`config.mk`:
```
export PLATFORM = asap7
export DESIGN_NAME = sid_waveform_mixer
export DESIGN_NICKNAME = d
export VERILOG_FILES = /design/src/rtl/sid_waveform_mixer.sv
export SDC_FILE = /design/constraint.sdc
export NUM_CORES = 1
export LEC_CHECK = 0
export ABC_CLOCK_PERIOD_IN_PS = 255
export BUFFER_PORTS_ARGS = -buffer_cell BUFx2_ASAP7_75t_R
export CAP_MARGIN = 20
export CORE_ASPECT_RATIO = 1.25
export CORE_MARGIN = 0.5
export CORE_UTILIZATION = 51
export CORNER = TC
export DETAILED_ROUTE_END_ITERATION = 10
export PLACE_DENSITY = 0.79
export SLEW_MARGIN = 20
export SYNTH_ARGS = -nofsm -noshare
export SYNTH_HDL_FRONTEND = slang
export SYNTH_SLANG_ARGS = --single-unit
export TNS_END_PERCENT = 5
```
`constraint.sdc`:
```
# times in ps, capacitances in fF
create_clock -name clk -period 255 [get_ports clk]
set_input_delay 51 -clock clk [delete_from_list [all_inputs] [get_ports clk]]
set_output_delay 51 -clock clk [all_outputs]
set_load 0.5 [all_outputs]
```
`src/rtl/sid_waveform_mixer.sv`:
```
// Per-voice SID waveform mixer. It combines the selected waveforms, holds and then fades a floating DAC,
// and returns noise write-back bits. Define SID_WAVE_PULLDOWN_EN to enable the 6581 saw+tri bit pull-down.
package sid;
  typedef enum logic {
    MOS6581 = 1'b0,
    MOS8580 = 1'b1
  } model_e;

  localparam int PHI1 = 0;
  localparam int PHI2 = 1;
  typedef logic [1:0] phase_t;

  typedef struct packed {
    logic [3:0]  selector;  // {noise, pulse, sawtooth, triangle}
    logic [7:0]  noise;
    logic        pulse;
    logic [11:0] saw_tri;
  } waveform_i_t;
endpackage

module sid_waveform_mixer #(
  parameter logic [19:0] FADE_6581 = 20'd54000,
  parameter logic [19:0] FADE_8580 = 20'd800000
) (
  input  logic              clk,
  input  logic              res,
  input  sid::model_e       model,
  input  sid::phase_t       phase,
  input  sid::waveform_i_t  wave_i,
  output logic [11:0]       wave,
  output logic [7:0]        osc3,
  output logic [7:0]        noise_wb,
  output logic              noise_wb_en
);

  logic [11:0] comp_tri;
  logic [11:0] comp_saw;
  logic [11:0] comp_pul;
  logic [11:0] comp_noi;
  logic [11:0] mix_and;
  logic [11:0] mix;
  logic        phi2;
  logic        unused_phase;

  logic [11:0] wave_reg, wave_next;
  logic [19:0] fade_reg, fade_next;
  logic [7:0]  noise_wb_reg, noise_wb_next;
  logic        noise_wb_en_reg, noise_wb_en_next;

  assign phi2         = phase[sid::PHI2];
  assign unused_phase = phase[sid::PHI1];

  assign comp_tri = {wave_i.saw_tri[10:0], 1'b0};
  assign comp_saw = wave_i.saw_tri;
  assign comp_pul = {12{wave_i.pulse}};
  assign comp_noi = {wave_i.noise, 4'b0000};

  // Unselected components contribute all-ones so the AND passes the selected ones through.
  always_comb begin
    mix_and = 12'hFFF;
    if (wave_i.selector[0]) mix_and = mix_and & comp_tri;
    if (wave_i.selector[1]) mix_and = mix_and & comp_saw;
    if (wave_i.selector[2]) mix_and = mix_and & comp_pul;
    if (wave_i.selector[3]) mix_and = mix_and & comp_noi;
  end

`ifdef SID_WAVE_PULLDOWN_EN
  logic [11:0] mix_pd;

  // Each bit of the 6581 saw+tri output is pulled low by a low bit directly above it.
  generate
    for (genvar gi = 0; gi < 11; gi++) begin : g_pulldown
      assign mix_pd[gi] = mix_and[gi] & mix_and[gi+1];
    end
  endgenerate
  assign mix_pd[11] = mix_and[11];

  assign mix = ((model == sid::MOS6581) && (wave_i.selector[1:0] == 2'b11)) ? mix_pd : mix_and;
`else
  assign mix = mix_and;
`endif

  always_comb begin
    wave_next        = wave_reg;
    fade_next        = fade_reg;
    noise_wb_next    = noise_wb_reg;
    noise_wb_en_next = 1'b0;
    if (phi2) begin
      if (wave_i.selector != 4'b0000) begin
        wave_next = mix;
        fade_next = (model == sid::MOS6581) ? FADE_6581 : FADE_8580;
        if (wave_i.selector[3] && (wave_i.selector[2:0] != 3'b000)) begin
          noise_wb_next    = mix[11:4];
          noise_wb_en_next = 1'b1;
        end
      end else begin
        // Floating DAC: hold until the counter expires, saturating at zero.
        if (fade_reg != 20'd0) begin
          fade_next = fade_reg - 20'd1;
        end
        if (fade_reg <= 20'd1) begin
          wave_next = 12'h000;
        end
      end
    end
  end

  always_ff @(posedge clk) begin
    if (res) begin
      wave_reg        <= 12'h000;
      fade_reg        <= 20'd0;
      noise_wb_reg    <= 8'h00;
      noise_wb_en_reg <= 1'b0;
    end else begin
      wave_reg        <= wave_next;
      fade_reg        <= fade_next;
      noise_wb_reg    <= noise_wb_next;
      noise_wb_en_reg <= noise_wb_en_next;
    end
  end

  assign wave        = wave_reg;
  assign osc3        = wave_reg[11:4];
  assign noise_wb    = noise_wb_reg;
  assign noise_wb_en = noise_wb_en_reg;

endmodule

```
==> metrics.cfg, run 1 <==
[timing]
worstMarginPinSlew_ps = 81.0
finalCritPeriodShare_pct = 100
drv_slew = 0
final_hold_viol_count = 0
relSlewSlack_pct = 74.7
final.setup.tns_ps = -0.291
setup_slack_ps = -0.291
rsz0062_at_grt = yes
min_period_ps = 255
setup_viol = 1
fin_skew_ps = 5.25
fmax_mhz = 3920
holdWs_ps = 30.8

[power]
power.leakage_uw = 0.0401
p_per_area_mw_per_mm2 = 9780
finalPower_uw = 454
vdd_drop_max_uv = 2550

[detailed_routing]
wl_per_cell_um = 1.62
drtAntennaViolNets = 0
first_iter_violations = 37
drt-pass1-iter-count = 4
dr_total_vias = 3031
wirelength_um = 742
routed_via_density = 6.62
drc_errors = 0

[logic_synthesis]
yosys.area_share.simple_pct = 24.7
synthCells = 312
synth_comb_area_leader = compound AO/OA/AOI/OAI gates
syn_avg_cell_area_um2 = 0.120
synth_area_leaders = DFFHQNx1 32%, AOI22x1 6.2%, NAND2x1 5.6%, INVx1 5.5%, AND2x2 5.4%
yosys.area.top_type = DFFHQNx1
synth_compound_area_share_pct = 30.0
synth_top_area_share_pct = 31.9
synthAdderAreaFrac_pct = 0
yosysWarnings = 1
synth_seq_cells = 41
synth-seq-area-share_pct = 31.9
synth_xor_area_share_pct = 1.79
syn_area_um2 = 37.5
synth_nets = 342
ys_types = 34

[critical_path]
reg2reg_slack_ps = -0.3
endpoint_kind = register
worstPathMaxFanout = 9
r2r-start = fade_reg[12]
cp.required_ps = 300
crit_path_end = fade_reg[0]
crit_start = fade_reg[12]
worst-r2r-cell-count = 6
r2r_end = fade_reg[0]
worst-setup-path-type = register to register
start_kind = register
crit_arrival_ps = 300

[global_route]
grt.m3_usage_pct = 22.7
grt_max_degree = 20
grt_use_m2_pct = 19.8
grt_pass1_vias = 2764
grt_usage_pct = 9.95
grtUsagem4_pct = 2.88
grt-ovfl-total = 0
grt_pass1_wl_mm = 1.19
grt-busiest-layer = M3

[clock_tree]
cts_tree = done
path_clk_slew_ps = 40
htreeDepth = 2
root_buffer = BUFx2
postCtsSetupRepairBufs = 0
clock_sinks = 41
numCtsBuffers = 5
cts_buffer_depth = 2
cts_hold_buf = 0
clk_latency_ps = 55

[die]
pin_count = 59
die_h_um = 10.6
coreArea_um2 = 72.0
die_x_um = 8.67
rows = 35
start_util_pct = 52.2
dieArea_um2 = 91.8

[job]
maxCapViolCount = 0

[placement]
place_congestion = 0.596
place.port_buffers = 57
dpl_cell_area_um2 = 45.0
dpl.hpwl_um = 560

[layout]
drive_above_1_share_pct = 44.6
fin_util_pct = 64.5
layout.nets = 418
area_growth_pct = 23.6
insertedDiodeCount = 0
fillers = 397
finalInstanceArea_um2 = 46.4
largest_reg_flops = 20

[outcome]
violations = negative setup slack
status = finished, violations left

[worst_hold_path]
hold_path.class = primary input to register

## how the worst min path moves through the flow
stage / start / end / slack, ps / cells past startpoint
finish: model / fade_reg[5] / 31 / 3
global route: model / fade_reg[5] / 30 / 3
CTS: model / fade_reg[5] / 32 / 3
detailed placement: wave[6] / wave[6] / 66 / 2
global placement: wave[9] / wave[9] / 66 / 2
floorplan: wave[10] / wave[10] / 65 / 2
## layout make-up
class	instances	area (um^2)	share of cell area [%]
Multi-Input combinational cell	198	21.9	47.1
Sequential cell	41	12.0	25.8
Timing Repair Buffer	95	7.83	16.9
Inverter	47	2.06	4.43
Tap cell	70	2.04	4.40
Clock buffer	6	0.569	1.23
Clock inverter	1	0.0729	0.157
## layout by cell type (no fill, tap or decap), types with 6 or more instances in the layout
cell type	instances
BUFx2	62
INVx1	47
DFFHQNx1	41
BUFx3	34
NAND2x1	24
AND2x2	23
NOR2x1	17
AOI22x1	16
AND3x1	15
AO21x1	14
OA21x2	14
AOI21x1	13
OA211x2	10
OA22x2	8
OAI21x1	6
## kinds of logic (layout without fill, tap and decap cells)
logic type      count (synthesis)  after routing
buf+inv                        73            149
simple gates                  101            101
compound gates                 93             93
flops                          41             41
xor+xnor                        4              4
## worst max-delay path: stages, from the launching register on
cell	delay (ps)
DFFHQNx1	72
AND5x1	49
NAND2x1	13
OA31x2	33
BUFx6f	26
XNOR2x2	30
AND2x2	19
## synthesized netlist by cell type
library cell   n
NAND2x1       24
XOR2x2         1
OA31x2         1
OAI22x1        1
BUFx3          4
OA21x2        14
OA211x2       10
AOI21x1       13
AND5x1         6
BUFx2         19
OR3x1          2
DFFHQNx1      41
XNOR2x1        2
BUFx12f        1
BUFx6f         2
AO221x1        3
AND2x2        23
OR2x2          4
AO32x2         4
AOI211x1       1
NOR2x1        17
AND3x1        16
OA22x2         8
INVx1         47
OR5x1          1
OR4x1          1
AO32x1         2
AOI22x1       16
OAI21x1        6
AO21x1        14
XNOR2x2        1
AND4x2         1
AND4x1         4
NAND3x1        2
## per-stage QoR
step | worst slack (ps) | cells
6_report | -0.291 | 458
5_1_grt | -1.67 | 458
2_1_floorplan | -10.7 | 312
3_5_place_dp | -27.5 | 451
3_3_place_gp | -28.0 | 451
4_1_cts | 1.65 | 458
## where the power goes
group / switching [uW] / total, uW / internal (uW)
Combinational: 70.0 / 142 / 71.7
Sequential: 7.12 / 210 / 202
Clock: 64.2 / 102 / 38.1
Total: 141 / 454 / 312
## repair_timing
item	4_1_cts	5_1_grt
setup endpoints to repair	4	4
pin swaps	0	1
resized for setup	3	3
## metal layers
metal	part of all wire (%)	wire [um]
M3	54	398
M6	0	0
M2	35	261
M4	9.0	67
M7	0	0
M5	2.0	15
Note: power is estimated with default switching activity, not from simulation.
==> inputs of run 2 (changes only) <==
CORE_UTILIZATION = 47   (was 51)
PLACE_DENSITY = 0.74   (was 0.79)
==> metrics.cfg, run 2 (synthesized netlist as in run 1, its figures left out) <==
[timing]
fmax_mhz = 3950
relSlewSlack_pct = 74.2
min_period_ps = 253
finalCritPeriodShare_pct = 99.2
final_hold_viol_count = 0
fin_skew_ps = 5.67
setup_viol = 0
rsz0062_at_grt = yes
drv_slew = 0
worstMarginPinSlew_ps = 82.4

[layout]
most-common-layout-cells = 62 x BUFx2, 47 x INVx1, 41 x DFFHQNx1
finalInstanceArea_um2 = 46.6
area_growth_pct = 24.2
final_common_cell = BUFx2
insertedDiodeCount = 0
layout.nets = 419
drive_above_1_share_pct = 44.6
largest_reg_flops = 20
fillers = 433
regArea_um2 = 12.0
layoutNonFillerInstCount = 462
multi_input_area_um2 = 21.7

[die]
dieArea_um2 = 98.8
die_h_um = 11.0
pin_count = 59
die_x_um = 8.99
start_util_pct = 48.6
rows = 36
coreArea_um2 = 77.2

[critical_path]
slowest_delay_ps = 66
cp_slowest_cell = DFFHQNx1
worst-setup-path-type = register to register
cp_top_family = simple AND/OR/NAND/NOR gates
worstPathMaxFanout = 5
crit_arrival_ps = 298
cp.required_ps = 300
start_kind = register
endpoint_kind = register
cp_cell_sequence = AND5x2 > AND3x4 > AND5x1 > XNOR2x1 > AND2x2
path_buf_inv = 0

[detailed_routing]
drt-pass1-iter-count = 2
first_iter_violations = 44
drc_errors = 0
dr_total_vias = 3019
wirelength_um = 755
wl_per_cell_um = 1.63
drtAntennaViolNets = 0
routed_via_density = 6.53

[power]
combPwrFrac_pct = 29.2
p_per_area_mw_per_mm2 = 10500
switchingPower_uw = 145
seq_power_share_pct = 43.0
intPower_uw = 342
power.leakage_uw = 0.0405
finalPower_uw = 487
vdd_drop_max_uv = 3570
clock_power_share_pct = 27.8
p_sw_share_pct = 29.8

[placement]
place_congestion = 0.563
place.port_buffers = 57
dpl_cell_area_um2 = 44.9
dp.cells = 451
dpl.hpwl_um = 564

[clock_tree]
root_buffer = BUFx2
path_clk_slew_ps = 41
cts_buffer_depth = 2
cts_tree = done
clk_latency_ps = 56
numCtsBuffers = 5
htreeDepth = 2
clock_sinks = 41

[global_route]
grt_pass1_vias = 2780
grt_max_degree = 20
grt-ovfl-total = 0
grt_usage_pct = 9.56
grt_pass1_wl_mm = 1.22

[worst_hold_path]
hold_path.class = primary input to register

[job]
maxCapViolCount = 0

[outcome]
status = finished, final reports clean

==> run 2: cell count changes in the layout (fill, tap and decap cells not counted) <==
cell and delta:
BUFx24 +1, BUFx3 +1, BUFx4f +1, AND5x1 +1, BUFx12f -1, AND5x2 -1, BUFx6f +1, BUFx10 -1
==> run 2: repair_timing <==
| action | 4_1_cts | 5_1_grt |
|---|---|---|
| setup endpoints to repair | 7 | 4 |
| hold buffers | 0 | 0 |
| setup buffers | 2 | 1 |
| gates resized for setup | 4 | 0 |
| pin swaps | 0 | 2 |
==> run 2: final timing paths <==
| path | startpoint | to | slack [ps] | cells after the start |
|---|---|---|---|---|
| min reg2reg | wave[10] | wave[10] | 64 | 2 |
| max | fade_reg[9] | fade_reg[17] | 2 | 5 |
| max reg2reg | fade_reg[9] | fade_reg[17] | 2 | 5 |
| min | model | fade_reg[5] | 30 | 3 |
==> run 2: layer usage <==
layer  GRT usage, %  vias up  wire, um
M1                -     1215         -
M4             2.44       28        63
M7                0        -         0
M2             19.9     1624       268
M5             2.43        0        18
M6                0        0         0
M3             21.2      152       405
==> run 2: per-stage QoR <==
step | hold WS, ps | TNS [ps] | utilization (%) | setup WS [ps]
floorplan | 64.6 | -115 | - | -10.7
CTS | 30.6 | 0 | 60.3 | 2.98
global placement | 66.1 | -310 | 58.2 | -25.2
global route | 30.6 | -2.90 | 60.4 | -2.28
finish | 30.5 | 0 | 60.4 | 1.95
detailed placement | 66.2 | -338 | 58.2 | -25.5
==> run 2: power groups by stage <==
stage	registers (uW)	logic, uW	clock network [uW]
final	209	142	136
after global routing	210	149	141
after CTS	210	141	136
after detailed placement	218	137	0
after global placement	218	136	0
after floorplan	220	100	0
==> run 2: tightest hold or removal path: stages <==
cell and delay [ps]:
BUFx2 16, AO32x1 22, AOI211x1 16
==> run 2: area by class of cell <==
cell class / instances / area share (%)
Multi-Input combinational cell: 198 / 46.6
Sequential cell: 41 / 25.7
Timing Repair Buffer: 96 / 16.7
Tap cell: 72 / 4.51
Inverter: 47 / 4.41
Clock buffer: 7 / 1.97
Clock inverter: 1 / 0.156
